`config.mk`:
```
export PLATFORM = asap7
export DESIGN_NAME = rd_cache_ctrl
export DESIGN_NICKNAME = d
export VERILOG_FILES = /design/src/rtl/rd_cache_pkg.sv /design/src/rtl/rd_cache_array.sv /design/src/rtl/rd_cache_ctrl.sv
export SDC_FILE = /design/constraint.sdc
export NUM_CORES = 1
export LEC_CHECK = 0
export ABC_AREA = 1
export ABC_CLOCK_PERIOD_IN_PS = 500
export BUFFER_PORTS_ARGS = -buffer_cell BUFx2_ASAP7_75t_R
export CORE_MARGIN = 1.2
export CORE_UTILIZATION = 62
export CORNER = TC
export CTS_CLUSTER_DIAMETER = 8
export DETAILED_ROUTE_END_ITERATION = 8
export GPL_ROUTABILITY_DRIVEN = 0
export PLACE_DENSITY = 0.82
export REMOVE_ABC_BUFFERS = 1
export SLEW_MARGIN = 25
export SYNTH_ARGS = -nofsm -noshare
export SYNTH_HDL_FRONTEND = slang
export SYNTH_SLANG_ARGS = --single-unit
```
`constraint.sdc`:
```
# times in ps, capacitances in fF
create_clock -name clk -period 500 [get_ports clk]
set_input_delay 25 -clock clk [delete_from_list [all_inputs] [get_ports clk]]
set_output_delay 25 -clock clk [all_outputs]
set_load 5 [all_outputs]
```
`src/rtl/rd_cache_pkg.sv`:
```
// Shared types and helpers for the direct-mapped read cache.
package rd_cache_pkg;

    typedef enum logic [1:0] {
        IDLE,
        LOOKUP,
        FETCH
    } state_e;

    localparam int unsigned OFFSET_W = 2;

    function automatic int unsigned log2(input int unsigned v);
        int unsigned r;
        r = 0;
        for (int unsigned i = 0; i < 32; i++) begin
            if ((32'd1 << i) < v) r = i + 1;
        end
        return r;
    endfunction

endpackage

```
`src/rtl/rd_cache_array.sv`:
```
// Valid/tag/data storage for the read cache: async read, one fill port,
// tag-checked invalidate and whole-array flush.
module rd_cache_array
    import rd_cache_pkg::*;
#(
    parameter int unsigned LINES = 8,
    parameter int unsigned IDX_W = 3,
    parameter int unsigned TAG_W = 19
) (
    input  logic             clk,
    input  logic             rst_n,
    input  logic [IDX_W-1:0] rd_idx,
    output logic             rd_valid,
    output logic [TAG_W-1:0] rd_tag,
    output logic [31:0]      rd_data,
    input  logic             wr_en,
    input  logic [IDX_W-1:0] wr_idx,
    input  logic [TAG_W-1:0] wr_tag,
    input  logic [31:0]      wr_data,
    input  logic             inv_en,
    input  logic [IDX_W-1:0] inv_idx,
    input  logic [TAG_W-1:0] inv_tag,
    input  logic             flush
);

    logic [LINES-1:0] valid_q, valid_d;
    logic [TAG_W-1:0] tag_q  [LINES];
    logic [TAG_W-1:0] tag_d  [LINES];
    logic [31:0]      data_q [LINES];
    logic [31:0]      data_d [LINES];

    always_comb begin
        valid_d = valid_q;
        tag_d   = tag_q;
        data_d  = data_q;
        if (wr_en) begin
            valid_d[wr_idx] = 1'b1;
            tag_d[wr_idx]   = wr_tag;
            data_d[wr_idx]  = wr_data;
        end
        // Match against the tag the line holds after this cycle, so a same-cycle fill loses
        if (inv_en && (tag_d[inv_idx] == inv_tag)) valid_d[inv_idx] = 1'b0;
        if (flush) valid_d = '0;
    end

    always_ff @(posedge clk) begin
        if (!rst_n) valid_q <= '0;
        else        valid_q <= valid_d;
    end

    always_ff @(posedge clk) begin
        tag_q  <= tag_d;
        data_q <= data_d;
    end

    assign rd_valid = valid_q[rd_idx];
    assign rd_tag   = tag_q[rd_idx];
    assign rd_data  = data_q[rd_idx];

endmodule

```
`src/rtl/rd_cache_ctrl.sv`:
```
// Direct-mapped one-word-per-line read cache in front of the SPI memory
// reader, with uncached region, flush, snoop invalidate and hit/miss counters.
module rd_cache_ctrl
    import rd_cache_pkg::*;
#(
    parameter int unsigned       ADDR_W        = 24,
    parameter int unsigned       LINES         = 8,
    parameter logic [ADDR_W-1:0] UNCACHED_BASE = 24'hC00000,
    parameter int unsigned       CNT_W         = 16
) (
    input  logic              clk,
    input  logic              rst_n,
    input  logic              req_valid,
    input  logic [ADDR_W-1:0] req_addr,
    output logic              req_ready,
    output logic              resp_valid,
    output logic [31:0]       resp_data,
    output logic              mem_start,
    output logic [ADDR_W-1:0] mem_addr,
    input  logic [31:0]       mem_data,
    input  logic              mem_done,
    input  logic              flush,
    input  logic              inv_valid,
    input  logic [ADDR_W-1:0] inv_addr,
    output logic [CNT_W-1:0]  hit_count,
    output logic [CNT_W-1:0]  miss_count
);

    localparam int unsigned IDX_W  = log2(LINES);
    localparam int unsigned WORD_W = ADDR_W - OFFSET_W;
    localparam int unsigned TAG_W  = WORD_W - IDX_W;

    state_e            state_q, state_d;
    logic [ADDR_W-1:0] addr_q, addr_d;
    logic              resp_valid_q, resp_valid_d;
    logic [31:0]       resp_data_q, resp_data_d;
    logic              mem_start_q, mem_start_d;
    logic [ADDR_W-1:0] mem_addr_q, mem_addr_d;
    logic [CNT_W-1:0]  hit_cnt_q, hit_cnt_d;
    logic [CNT_W-1:0]  miss_cnt_q, miss_cnt_d;
    logic              drop_q, drop_d;

    logic [IDX_W-1:0]  lk_idx;
    logic [TAG_W-1:0]  lk_tag;
    logic [WORD_W-1:0] inv_word;
    logic              rd_valid;
    logic [TAG_W-1:0]  rd_tag;
    logic [31:0]       rd_data;
    logic              cacheable;
    logic              hit;
    logic              drop_now;
    logic              wr_en;

    assign lk_idx    = addr_q[IDX_W+OFFSET_W-1:OFFSET_W];
    assign lk_tag    = addr_q[ADDR_W-1:IDX_W+OFFSET_W];
    assign inv_word  = WORD_W'(inv_addr >> OFFSET_W);
    assign cacheable = addr_q < UNCACHED_BASE;
    assign hit       = rd_valid && (rd_tag == lk_tag) && cacheable;
    // A flush or matching snoop during the fetch poisons the fill but not the response
    assign drop_now  = drop_q || flush
                    || (inv_valid && (inv_word == addr_q[ADDR_W-1:OFFSET_W]));

    rd_cache_array #(
        .LINES (LINES),
        .IDX_W (IDX_W),
        .TAG_W (TAG_W)
    ) u_array (
        .clk      (clk),
        .rst_n    (rst_n),
        .rd_idx   (lk_idx),
        .rd_valid (rd_valid),
        .rd_tag   (rd_tag),
        .rd_data  (rd_data),
        .wr_en    (wr_en),
        .wr_idx   (lk_idx),
        .wr_tag   (lk_tag),
        .wr_data  (mem_data),
        .inv_en   (inv_valid),
        .inv_idx  (inv_word[IDX_W-1:0]),
        .inv_tag  (inv_word[WORD_W-1:IDX_W]),
        .flush    (flush)
    );

    always_comb begin
        state_d      = state_q;
        addr_d       = addr_q;
        resp_valid_d = 1'b0;
        resp_data_d  = resp_data_q;
        mem_start_d  = mem_start_q;
        mem_addr_d   = mem_addr_q;
        hit_cnt_d    = hit_cnt_q;
        miss_cnt_d   = miss_cnt_q;
        drop_d       = drop_q;
        wr_en        = 1'b0;
        case (state_q)
            IDLE: begin
                if (req_valid) begin
                    addr_d  = req_addr;
                    state_d = LOOKUP;
                end
            end
            LOOKUP: begin
                if (hit) begin
                    resp_data_d  = rd_data;
                    resp_valid_d = 1'b1;
                    if (hit_cnt_q != '1) hit_cnt_d = hit_cnt_q + 1'b1;
                    state_d = IDLE;
                end else begin
                    mem_addr_d  = {addr_q[ADDR_W-1:OFFSET_W], {OFFSET_W{1'b0}}};
                    mem_start_d = 1'b1;
                    state_d     = FETCH;
                end
            end
            FETCH: begin
                if (mem_done) begin
                    mem_start_d  = 1'b0;
                    resp_data_d  = mem_data;
                    resp_valid_d = 1'b1;
                    if (miss_cnt_q != '1) miss_cnt_d = miss_cnt_q + 1'b1;
                    wr_en   = cacheable && !drop_now;
                    drop_d  = 1'b0;
                    state_d = IDLE;
                end else begin
                    drop_d = drop_now;
                end
            end
            default: state_d = IDLE;
        endcase
    end

    always_ff @(posedge clk) begin
        if (!rst_n) begin
            state_q      <= IDLE;
            addr_q       <= '0;
            resp_valid_q <= 1'b0;
            resp_data_q  <= '0;
            mem_start_q  <= 1'b0;
            mem_addr_q   <= '0;
            hit_cnt_q    <= '0;
            miss_cnt_q   <= '0;
            drop_q       <= 1'b0;
        end else begin
            state_q      <= state_d;
            addr_q       <= addr_d;
            resp_valid_q <= resp_valid_d;
            resp_data_q  <= resp_data_d;
            mem_start_q  <= mem_start_d;
            mem_addr_q   <= mem_addr_d;
            hit_cnt_q    <= hit_cnt_d;
            miss_cnt_q   <= miss_cnt_d;
            drop_q       <= drop_d;
        end
    end

    assign req_ready  = (state_q == IDLE);
    assign resp_valid = resp_valid_q;
    assign resp_data  = resp_data_q;
    assign mem_start  = mem_start_q;
    assign mem_addr   = mem_addr_q;
    assign hit_count  = hit_cnt_q;
    assign miss_count = miss_cnt_q;

endmodule

```
# Word-level counts from Yosys, hierarchy flattened
# Index checks and enable logic that the tools add are counted.
dict set report word_totals {
  ff_bits 531
  input_bits 86
  output_inout_bits 91
  elab_cells 115
}
dict set report classes {
  addsub 2
  n_lt_le_gt_ge 8
  eq_ne 11
  mux 40
  bitwise_logic 7
  n_reduce_logical 21
}
# op count
set ops {}
lappend ops {{$bwmux W256} 1}
lappend ops {{$mux W32} 5}
lappend ops {{$bwmux W152} 1}
lappend ops {{$mux W152} 1}
lappend ops {{$bmux W19 S3} 2}
lappend ops {{$bmux W32 S3} 1}
lappend ops {{$demux W32 S3} 1}
lappend ops {{$mux W19} 5}
lappend ops {{$pmux W32 S2} 1}
lappend ops {{$demux W19 S3} 1}
lappend ops {{$eq A19 B19 Y1} 2}
lappend ops {{$add A16 B1 Y16 const B} 2}
lappend ops {{$ne A16 B16 Y1 const B} 2}
lappend ops {{$lt A24 B24 Y1 const B} 1}
lappend ops {{$eq A22 B22 Y1} 1}
lappend ops {{$mux W8} 2}
lappend ops {{$reduce_and A3 Y1} 4}
lappend ops {{$mux W1} 10}
lappend ops {{$and A8 B8 Y8} 1}
lappend ops {{$ge A4 B4 Y1 const B} 2}
lappend ops {{$logic_and A1 B1 Y1} 8}
lappend ops {{$lt A3 B4 Y1 const B} 2}
lappend ops {{$ne A2 B2 Y1 const B} 4}
lappend ops {{$not A3 Y4} 2}
lappend ops {{other kinds (18)} 27}

# Logic depth before layout (Yosys ltp)
# Gate-level depths: netlist of run 1.
dict set report depth {
  ltp_word 14
  ltp_mapped 23
  depth_no_buf 20
}

# Cells and area by module
# Synthesis of run 1 repeated with hierarchy kept, for this count alone.
dict set report hier_totals {
  hier_cells 3733
  area_unflattened_um2 447.708
}
# mod instances cells_each area_per_inst_um2 seq_area_each_um2
set by_module_without_submodules {}
lappend by_module_without_submodules {rd_cache_array 1 2863 342.222 121.306}
lappend by_module_without_submodules {rd_cache_ctrl 1 870 105.486 32.951}

# Worst setup path before layout of run 1
# OpenSTA, ideal clock, no wires.
dict set report synth_timing {
  kind {reg2reg}
  startpoint {register hit_cnt_q[0], in the netlist hit_count[0]}
  endpoint {register hit_cnt_q[5], in the netlist hit_count[5]}
  setup_ps 21.5
  arrival_time_ps 457.8
  required_ps 478.5
  path_slack_ps 20.7
  path_stages_with_launch 19
  path_buffers 1
  period_less_slack_ps 479.3
  path_cell_list {DFFHQNx1 > NOR2x1 > NAND2x1 > NOR2x1 > AND2x2 > NAND2x1 > NOR2x1 > AND3x1 > AND2x2 > NAND2x1 > NOR2x1 > NAND2x1 > NOR2x1 > NAND2x1 > NOR2x1 > INVx2 > BUFx6f > NAND3x1 > AOI21x1}
}
dict set report synth_via {
  elab_chain_len 2
  elab_cells_between_ends 3
  cone_classes {1 x add/sub; 1 x eq/ne; 1 x reduce/logical}
}
# item line_no
set synth_lines {}
lappend synth_lines {{from (decl)} rd_cache_ctrl.sv:39} ;# logic [CNT_W-1:0] hit_cnt_q, hit_cnt_d;
lappend synth_lines {{from (signal assigned)} rd_cache_ctrl.sv:149} ;# hit_cnt_q <= hit_cnt_d;
lappend synth_lines {{branches (longest 2 deep; another with $add A16 B1 Y16)} --}
# Several ways; the timed one is not identified.
# A chain may end at the register's enable or synchronous reset.

# Worst setup path after layout of run 1
dict set report layout_timing {
  startpoint {register addr_q[23]}
  endpoint {register u_array.valid_q[1]}
}
dict set report layout_via {
  elab_chain_len 14
  elab_cells_between_ends 18
  cone_classes {1 x order compare; 2 x eq/ne; 9 x mux; 1 x bitwise; 5 x reduce/logical}
}
# item line_no
set layout_lines {}
lappend layout_lines {{from (decl)} rd_cache_ctrl.sv:34} ;# logic [ADDR_W-1:0] addr_q, addr_d;
lappend layout_lines {{from (signal assigned)} rd_cache_ctrl.sv:144} ;# addr_q <= addr_d;
lappend layout_lines {{branches (longest 13 deep; another with $lt A24 B24 Y1)} --}
lappend layout_lines {{$mux W8 (*)} rd_cache_array.sv:42} ;# if (inv_en && (tag_d[inv_idx] == inv_tag)) valid_d[inv_idx] = 1'b0;
lappend layout_lines {{to (signal assigned)} rd_cache_array.sv:48} ;# else valid_q <= valid_d;
lappend layout_lines {{to (decl)} rd_cache_array.sv:26} ;# logic [LINES-1:0] valid_q, valid_d;
# Every way passes the cells marked *. The select of a mux whose other input is x is not followed.

==> flow_summary.toml, run 1 <==
[layout]
n_antenna_cell = 0
drive_above_1_share = 0.253
nNetsFinal = 4649
fillers = 3519
instances_no_fill = 4844
design_area_um2 = 541
area_delta_synth_final_pct = 16.6

[cts]
tritoncts = "built"
worstSkewPairLatency_ps = 101
numCtsBuffers = 39
cts.sinks = 529
cts_root_buf = "BUFx8"
h-tree-depth = 2
clockBufferDepth = 3
clk_pin_slew_ps = 20

[power_and_ir_drop]
power-per-cell-area_nw_per_um2 = 6700
pwr-share-clk = 0.334
swShare = 0.305
p_leak_nw = 545
finalPower_mw = 3.62
p_sw_mw = 1.10
combPwrFrac = 0.242
irDropWorstVdd_uv = 5110
p_int_mw = 2.52
seq_power_share = 0.424

[routing]
via_count = 37852
drc = 0
wirelength_mm = 12.5
first_pass_iters = 4
first_iter_violations = 843
ant_nets = 0
vias_per_cell = 7.81
wl_per_cell_um = 2.59

[setup_path]
worst_setup_path_start_kind = "register"
path_max_fanout = 56
crit_path_frequent_cell = "NAND2x1"
cp.buffers_inverters = 5
critPathKind = "reg2reg"
cp_slowest_cell = "DFFHQNx1"
r2r-start = "addr_q[23]"
r2r_cells = 18
slowest_delay_ps = 65
r2r_slack_ps = -28
end_kind = "register"
crit_path_cell_trace = "BUFx3 > INVx1 > NAND2x1 > AND3x1 > BUFx10 > NAND3x2 > BUFx6f > BUFx4f > NOR2x1 > OAI21x1 > NAND2x1 > NOR2x1 > NAND2x1 > XOR2x2 > NOR3x1 > NAND2x1 > NOR2x2 > AOI21x1"
crit_family = "simple AND/OR/NAND/NOR gates"
required_ps = 576
cp.arrival_ps = 604
worstReg2RegEnd = "u_array.valid_q[1]"

[hold_path]
hp-class = "in2reg"
min_to = "resp_data[4]"
holdPathStages = 6
min_from = "mem_data[4]"

[sta]
finalSetupViolations = 62
max_freq_mhz = 1890
worstMarginPinSlew_ps = 206
finalWorstSetupSlack_ps = -28.0
finClkSkew_ps = 11.9
holdWs_ps = 4.77
finalMaxSlewViolations = 0
min_period_over_period = 1.06
hold_viol = 0
rsz0062_at_grt = "true"
fin_crit_ps = 528
slew_headroom = 0.356

[floorplan]
die_area_um2 = 885
initial_core_util = 0.630
die_w_um = 29.7
pin_count = 177
row_count = 100
die_height_um = 29.7
coreArea_um2 = 736

[grt]
grt_start_max_net_pins = 60
grt_overflow = 0
grt_pass1_vias = 33448
grt_pass1_wl_mm = 18.4
grt_use_total = 0.162

[place]
hpwl_mm = 8.07
dpl_worst_slack_ps = -17.3
place_area_um2 = 496
portBuffers = 170
dp_cells = 4542

[status]
violations = "setup timing"
status = "finished, violations left"

[yosys]
yosysTopAreaCell = "DFFHQNx1"
synth_area_um2 = 464
syn_area_per_cell_um2 = 0.115
synthTopCellsByArea = "DFFHQNx1 (33%), NOR2x1 (11%), NAND2x1 (8.1%)"
synth_seq_area_share = 0.333
synth_cell_types = 43
synth_seq_cells = 529
yosysTopAreaCellShare = 0.333
syn_inst = 4045
yosysWarnings = 1

[run]
cap_violations = 0
-- synth_stat cells, drive strengths merged --
master and instances:
AND2 32, AND3 74, AND4 4, AND5 2, AO21 429, AO211 1, AO22 5, AO221 7
AO32 149, AOI21 216, AOI22 9, AOI221 3, BUF 273, DFFHQN 529, INV 682, NAND2 433
NAND3 58, NOR2 609, NOR3 16, OA21 168, OA211 5, OA22 5, OAI21 205, OAI22 12
OR2 8, OR3 8, OR4 20, OR5 25, TIELO 1, XNOR2 19, XOR2 38
-- per-stage QoR --
step                      TNS, ps  utilization
after floorplan           -377962            -
after global placement       -436        0.673
after detailed placement     -483        0.673
after CTS                    -144        0.727
after global routing        -1290        0.734
final                        -859        0.734
-- routing by layer --
metal / track usage / vias up / routed length [µm]
M6: 0 / 2 / 21
M1: - / 14086 / -
M2: 0.377 / 19960 / 3830
M3: 0.330 / 3361 / 5990
M7: 0 / - / 1
M4: 0.0472 / 419 / 2230
M5: 0.0358 / 24 / 451
-- cells by family after synthesis --
logic type,count (synthesis),synth area share
simple gates,1289,0.258
compound gates,1214,0.276
buf+inv,955,0.113
flops,529,0.333
xor+xnor,57,0.0199
other cells,1,0.0000944
-- power by group through the flow --
stage	clock network, mW	registers (mW)	logic (mW)
final	1.21	1.54	0.877
after global routing	1.24	1.54	0.906
after CTS	1.21	1.54	0.848
after detailed placement	0	1.58	0.792
after global placement	0	1.57	0.784
after floorplan	0	1.58	0.596
-- cell usage in the layout, fill, tap and decap left out, types with 39 or more instances in the layout --
cell type	instances
DFFHQNx1	528
AO32x1	149
BUFx6f	64
BUFx3	300
NOR2x1	574
BUFx2	343
NAND2x1	418
NAND3x1	57
AOI21x1	216
OA21x2	168
AND3x1	68
OAI21x1	205
AO21x1	429
BUFx16f	39
INVx1	668
-- sequential cells by signal, indices dropped and copies added, names as in the netlist --
signal,cells
resp_valid,1
u_array.valid_q,8
u_array.data_q,256
state_q,2
drop_q,1
hit_count,16
u_array.tag_q,152
miss_count,16
mem_start,1
mem_addr,22
resp_data,32
addr_q,22
-- tightest hold or removal path, stage by stage --
cell and delay (ps):
BUFx2 15, BUFx2 19, BUFx2 19, OA21x2 25
OAI21x1 8, AOI21x1 9
-- layout make-up --
class                      count  area [µm²]  share of cell area
inverter                     682        30.2              0.0558
clock inverter                20        4.33             0.00801
timing repair buffer         749        69.5               0.129
multi-input combinational   2560         260               0.481
tap                          251        7.32              0.0135
sequential                   529         154               0.285
clock buffer                  51        15.0              0.0277
tie                            2      0.0875            0.000162
-- how the worst max path moves through the flow --
| stage | end | start | slack, ps | cells past startpoint |
|---|---|---|---|---|
| global route | u_array.valid_q[1] | addr_q[23] | -34 | 18 |
| floorplan | u_array.valid_q[1] | state_q[0] | -1291 | 16 |
| detailed placement | u_array.valid_q[4] | addr_q[4] | -17 | 20 |
| global placement | u_array.valid_q[4] | addr_q[4] | -15 | 20 |
| CTS | resp_data[19] | addr_q[4] | -9 | 18 |
| finish | u_array.valid_q[1] | addr_q[23] | -28 | 18 |
-- repair_timing --
item                                    4_1_cts  5_1_grt
cloned                                       14        5
endpoints found under the setup margin       60       80
hold buffers                                169        1
setup buffers                                27       18
resized for setup                            74       54
hold endpoints to repair                    195        1
pin swaps                                    41       67
Note: power is estimated with default switching activity, not from simulation.
==> run 2: changes to the inputs <==
Settings changed: ABC_AREA 1 to 0, CORE_UTILIZATION 62 to 61.
==> run 2 against run 1 <==
The flow still finishes with violations (setup timing). Non-clock buffer count up 66. Sequential share of layout area up 4.5 points. Sequential cell count unchanged. First-iteration DRC count up 2.6%. Critical path depth down 3. Sequential power up 3%. Wire length down 7.1%. Highest routed layer unchanged. Clock-buffer cell count down 6. Clock power down 9.9%. Critical path type unchanged. Register-to-register slack worse by 52 ps. Via count down 12%.
==> flow_summary.toml, run 2 <==
[status]
status = "finished, violations left"
violations = "setup timing"

[routing]
first_pass_iters = 4
first_iter_violations = 865
via_count = 33183
m4_length_mm = 2.08
ant_nets = 0
route.m3.wl_mm = 5.52
wl_per_cell_um = 3.05
drc = 0
wl_m2_mm = 3.45
wirelength_mm = 11.6
vias_per_cell = 8.69

[yosys]
synth_seq_cells = 529
synth_area_um2 = 392
yosys_most_used_dff = "DFFHQNx1"
yosysTopAreaCell = "DFFHQNx1"
yosys.area_share.adder = 0
synth.most_common_cell = "DFFHQNx1"
yosysTopAreaCellShare = 0.393
syn_area_per_cell_um2 = 0.130
syn_inst = 3009
yosysWarnings = 1
synthTopCellsByArea = "DFFHQNx1 (39%), OA21x2 (7.1%), NAND2x1 (5.5%)"
synth_comb_area_leader = "compound AO/OA/AOI/OAI gates"
synth_seq_area_share = 0.393
synth-compound-area-share = 0.276
synthXorXnorAreaFrac = 0.0191
yosys.area_share.simple = 0.234
synthArstFlopShare = 0
synth_cell_types = 46
synth_top_cells_by_count = "DFFHQNx1 (529), OA21x2 (271), BUFx2 (265)"

[power_and_ir_drop]
swShare = 0.282
p_sw_mw = 0.984
finalPower_mw = 3.49
p_int_mw = 2.50
pwr-share-clk = 0.311
power-per-cell-area_nw_per_um2 = 7460
seq_power_share = 0.456
p_leak_nw = 488
combPwrFrac = 0.233
irDropWorstVdd_uv = 3000

[layout]
design_area_um2 = 468
layout_commonest_cell = "DFFHQNx1"
fillers = 2882
instances_no_fill = 3819
largest_reg_flops = 256
area_delta_synth_final_pct = 19.2
nNetsFinal = 3648
n_antenna_cell = 0
largest-register = "u_array.data_q"
final_util = 0.737
mostFrequentLayoutCells = "DFFHQNx1 (527), BUFx2 (359), BUFx3 (351)"
drive_above_1_share = 0.454

[floorplan]
die_area_um2 = 771
row_count = 93
coreArea_um2 = 635
die_w_um = 27.8
initial_core_util = 0.618
die_height_um = 27.8
pin_count = 177

[sta]
finalSetupViolations = 81
fin_crit_ps = 580
finalMaxSlewViolations = 0
finalWorstSetupSlack_ps = -80.5
finClkSkew_ps = 10.1
max_freq_mhz = 1720
slew_headroom = 0.316
worstMarginPinSlew_ps = 219
rsz0062_at_grt = "true"
min_period_over_period = 1.16
hold_viol = 0

[grt]
grt_use_total = 0.175
grt_pass1_vias = 29864
grt_overflow = 0
grt_start_max_net_pins = 65
grt_pass1_wl_mm = 17.0

[setup_path]
critPathKind = "reg2reg"
path_max_fanout = 8
end_kind = "register"
cp.arrival_ps = 667
required_ps = 586
worst_setup_path_start_kind = "register"

[place]
portBuffers = 170
place_area_um2 = 425
dp_cells = 3490
hpwl_mm = 7.81

[cts]
cts.sinks = 529
numCtsBuffers = 36
worstSkewPairLatency_ps = 95
clockBufferDepth = 3
tritoncts = "built"
cts_root_buf = "BUFx8"
clk_pin_slew_ps = 21
h-tree-depth = 2

[run]
cap_violations = 0

[hold_path]
hp-class = "in2reg"
run 2: cell type report:
cell class | count | area, µm² | share of cell area
clock buffer | 45 | 12.9 | 0.0276
clock inverter | 17 | 3.12 | 0.00667
tap | 233 | 6.79 | 0.0145
tie | 2 | 0.0875 | 0.000187
multi-input combinational | 2007 | 210 | 0.449
timing repair buffer | 815 | 72.8 | 0.156
sequential | 529 | 154 | 0.330
inverter | 171 | 7.58 | 0.0162
run 2: critical path, cell delays in order, from the launching register on:
cell and delay [ps]:
DFFHQNx1 65, XNOR2x1 33, OR4x1 49, BUFx3 26, NOR3x1 13, AND4x2 49, OR3x1 33, BUFx6f 27
BUFx6f 25, AOI21x1 12, AND5x1 30, AND3x1 19, OR4x1 36, OR5x1 51, OR5x2 65, OA21x2 31
run 2: layer usage:
metal,share of wire,vias up,global-route usage
M7,0.00017,-,0
M5,0.048,28,0.0483
M2,0.30,17421,0.386
M1,-,11679,-
M6,0.0017,2,0.000400
M3,0.47,3509,0.358
M4,0.18,544,0.0628
run 2: what timing repair did:
action | in CTS | in global routing
pin swaps | 64 | 7
cloned | 15 | 0
setup buffers | 64 | 4
endpoints found under the hold margin | 323 | 5
setup endpoints to repair | 89 | 93
resized for setup | 112 | 7
hold buffers | 185 | 2
run 2: kinds of logic after synthesis:
| family | count (synthesis) |
|---|---|
| other | 1 |
| xor gates and xnor gates | 46 |
| AOI/OAI and AO/OA | 951 |
| buffers and inverters | 472 |
| and+or+nand+nor | 1010 |
| DFF | 529 |
run 2: final timing paths:
kind	startpoint	to	slack, ps	depth (start not counted)
min	mem_data[0]	u_array.data_q[160]	2	4
min reg2reg	u_array.tag_q[66]	u_array.tag_q[66]	54	1
max reg2reg	addr_q[21]	u_array.valid_q[5]	-80	15
max	addr_q[21]	u_array.valid_q[5]	-80	15
run 2: metrics by stage:
step	setup slack (ps)	hold WS, ps	TNS [ps]
after floorplan	-562	26.9	-114957
after global placement	-83.6	53.3	-5790
after detailed placement	-83.9	53.6	-5873
after CTS	-63.2	0.0498	-3210
after global routing	-79.2	0.214	-4863
final	-80.5	1.96	-4344
run 2: power by group through the flow:
| stage | combinational, mW | sequential (mW) | clock (mW) |
|---|---|---|---|
| after floorplan | 0.538 | 1.63 | 0 |
| after global placement | 0.726 | 1.63 | 0 |
| after detailed placement | 0.735 | 1.63 | 0 |
| after CTS | 0.797 | 1.59 | 1.08 |
| after global routing | 0.834 | 1.59 | 1.12 |
| final | 0.814 | 1.59 | 1.09 |
==> run 3: changes to the inputs <==
Settings changed: CORE_UTILIZATION 61 to 62, PLACE_DENSITY 0.82 to 0.83, SYNTH_HIERARCHICAL from default to 1, SYNTH_MINIMUM_KEEP_SIZE from default to 0.
==> run 3 against run 2 <==
The flow still finishes with violations (setup timing). Cell count increased by 1.9%. Area after synthesis up 0.85%. Cell area decreased by 1.6%. Via count down 0.44%.
==> flow_summary.toml, run 3 <==
[setup_path]
path_max_fanout = 8
slowest_delay_ps = 58
r2r-start = "addr_q[10]"
end_kind = "register"
crit_path_cell_trace = "XNOR2x2 > OR4x1 > OR4x1 > OR5x1 > AND3x1 > AND3x4 > AND2x4 > BUFx3 > AND2x6 > OA211x2 > OR4x1 > OR5x1 > XNOR2x2 > AND4x1 > AND4x1 > BUFx6f > AOI221x1"
cp-startpoint = "addr_q[10]"
required_ps = 580
r2r_slack_ps = -137
crit_path_frequent_cell = "OR4x1"
worstReg2RegEnd = "u_array/valid_q[2]"
r2r_cells = 17
crit_path_end = "u_array/valid_q[2]"
critPathKind = "reg2reg"
worst_setup_path_start_kind = "register"
cp_slowest_cell = "DFFHQNx1"
cp.arrival_ps = 717

[yosys]
syn_inst = 3203
synth_cell_types = 45
synth_top_cells_by_count = "DFFHQNx1 (529), AO21x1 (385), OA211x2 (366)"
yosys_most_used_dff = "DFFHQNx1"
synth.most_common_cell = "DFFHQNx1"
synth_seq_cells = 529
yosysTopAreaCell = "DFFHQNx1"
syn_area_per_cell_um2 = 0.124
synthTopCellsByArea = "DFFHQNx1 (39%), OA211x2 (11%), AO21x1 (8.5%)"
synth_seq_area_share = 0.390
yosysWarnings = 33
synth_area_um2 = 396
yosysTopAreaCellShare = 0.390
synthArstFlopShare = 0

[layout]
design_area_um2 = 460
area_delta_synth_final_pct = 16.3
nNetsFinal = 3722
instances_no_fill = 3892
n_antenna_cell = 0
layout_commonest_cell = "DFFHQNx1"
fillers = 2735
largest_reg_flops = 256
largest-register = "u_array/data_q"
mostFrequentLayoutCells = "DFFHQNx1 (529), AO21x1 (384), BUFx2 (367)"
drive_above_1_share = 0.437

[grt]
grt_overflow = 0
grt_use_total = 0.164
grt_pass1_wl_mm = 16.1
grt_start_max_net_pins = 98
grt_pass1_vias = 29837

[sta]
fin_setup_tns_ps = -2170
holdWs_ps = 6.97
worstMarginPinSlew_ps = 189
hold_viol = 0
rsz0062_at_grt = "true"
min_period_over_period = 1.27
finalSetupViolations = 48
finalMaxSlewViolations = 0
slew_headroom = 0.408
finalWorstSetupSlack_ps = -137
fin_crit_ps = 637
max_freq_mhz = 1570
finClkSkew_ps = 9.41

[floorplan]
pin_count = 177
die_w_um = 27.7
row_count = 92
coreArea_um2 = 625
initial_core_util = 0.633
die_height_um = 27.7
die_area_um2 = 765

[run]
cap_violations = 0

[routing]
first_iter_violations = 987
m4_length_mm = 1.81
route.m3.wl_mm = 5.38
wl_m2_mm = 3.33
vias_per_cell = 8.49
wl_per_cell_um = 2.83
wirelength_mm = 11.0
first_pass_iters = 5
ant_nets = 0
via_count = 33038
drc = 0

[cts]
clockBufferDepth = 3
worstSkewPairLatency_ps = 94
numCtsBuffers = 35
clk_pin_slew_ps = 17
h-tree-depth = 2
cts_root_buf = "BUFx8"
cts.sinks = 529
tritoncts = "built"

[hold_path]
hp-class = "in2reg"

[place]
place_area_um2 = 418
portBuffers = 170
hpwl_mm = 6.66
dp_cells = 3577
dpl_worst_slack_ps = -153

[power_and_ir_drop]
irDropWorstVdd_uv = 3490
p_leak_nw = 481
power-per-cell-area_nw_per_um2 = 7470

[status]
violations = "setup timing"
status = "finished, violations left"
run 3: layout make-up:
type,instances,area [µm²],area share
tap,231,6.74,0.0146
inverter,367,16.5,0.0358
multi-input combinational,2025,205,0.446
clock inverter,14,3.34,0.00725
tie,2,0.0875,0.000190
timing repair inverter,1,0.0875,0.000190
clock buffer,48,12.8,0.0279
sequential,529,154,0.335
timing repair buffer,675,61.2,0.133
run 3: metal layers:
metal,vias up,global-route usage,part of all wire
M7,-,0,0
M6,0,0,0.0015
M5,16,0.0428,0.041
M4,470,0.0455,0.16
M3,3357,0.348,0.49
M2,17304,0.357,0.30
M1,11891,-,-
run 3: worst min-delay path by stage:
| stage | startpoint | end | depth (start not counted) |
|---|---|---|---|
| after floorplan | rst_n | hit_count[11] | 1 |
| after global placement | miss_count[15] | miss_count[15] | 1 |
| after detailed placement | miss_count[15] | miss_count[15] | 1 |
| after CTS | req_addr[13] | addr_q[13] | 4 |
| after global routing | req_addr[13] | addr_q[13] | 4 |
| final | req_addr[13] | addr_q[13] | 4 |
run 3: through the flow:
step	power [mW]	utilization
2_1_floorplan	2.20	-
3_3_place_gp	2.30	0.669
3_5_place_dp	2.31	0.669
4_1_cts	3.40	0.731
5_1_grt	3.49	0.736
6_report	3.44	0.736
run 3: timing repair:
item                                   CTS  global route
pin swaps                               24            18
endpoints found under the hold margin  312             0
setup buffers                           20            18
gates resized for setup                 82            33
hold buffers                           191             0
gates cloned                            21             7
setup endpoints to repair              165            71
run 3: report_power, final:
group	leakage, nW	switching [mW]	internal (mW)
combinational	343	0.386	0.447
sequential	116	0.0673	1.46
clock	22.7	0.509	0.564
total	481	0.963	2.47
run 3: logic make-up after synthesis:
kind of cell	synth area share
AOI/OAI and AO/OA	0.282
and+or+nand+nor	0.212
buffers and inverters	0.0958
DFF	0.390
xor gates and xnor gates	0.0207
other	0.000111
run 3: critical path: cells and delay by family (launching register included):
family | cells | cell delay, ps
buf+inv | 2 | 45
xor+xnor | 2 | 71
flops | 1 | 58
compound gates | 2 | 53
simple gates | 11 | 388
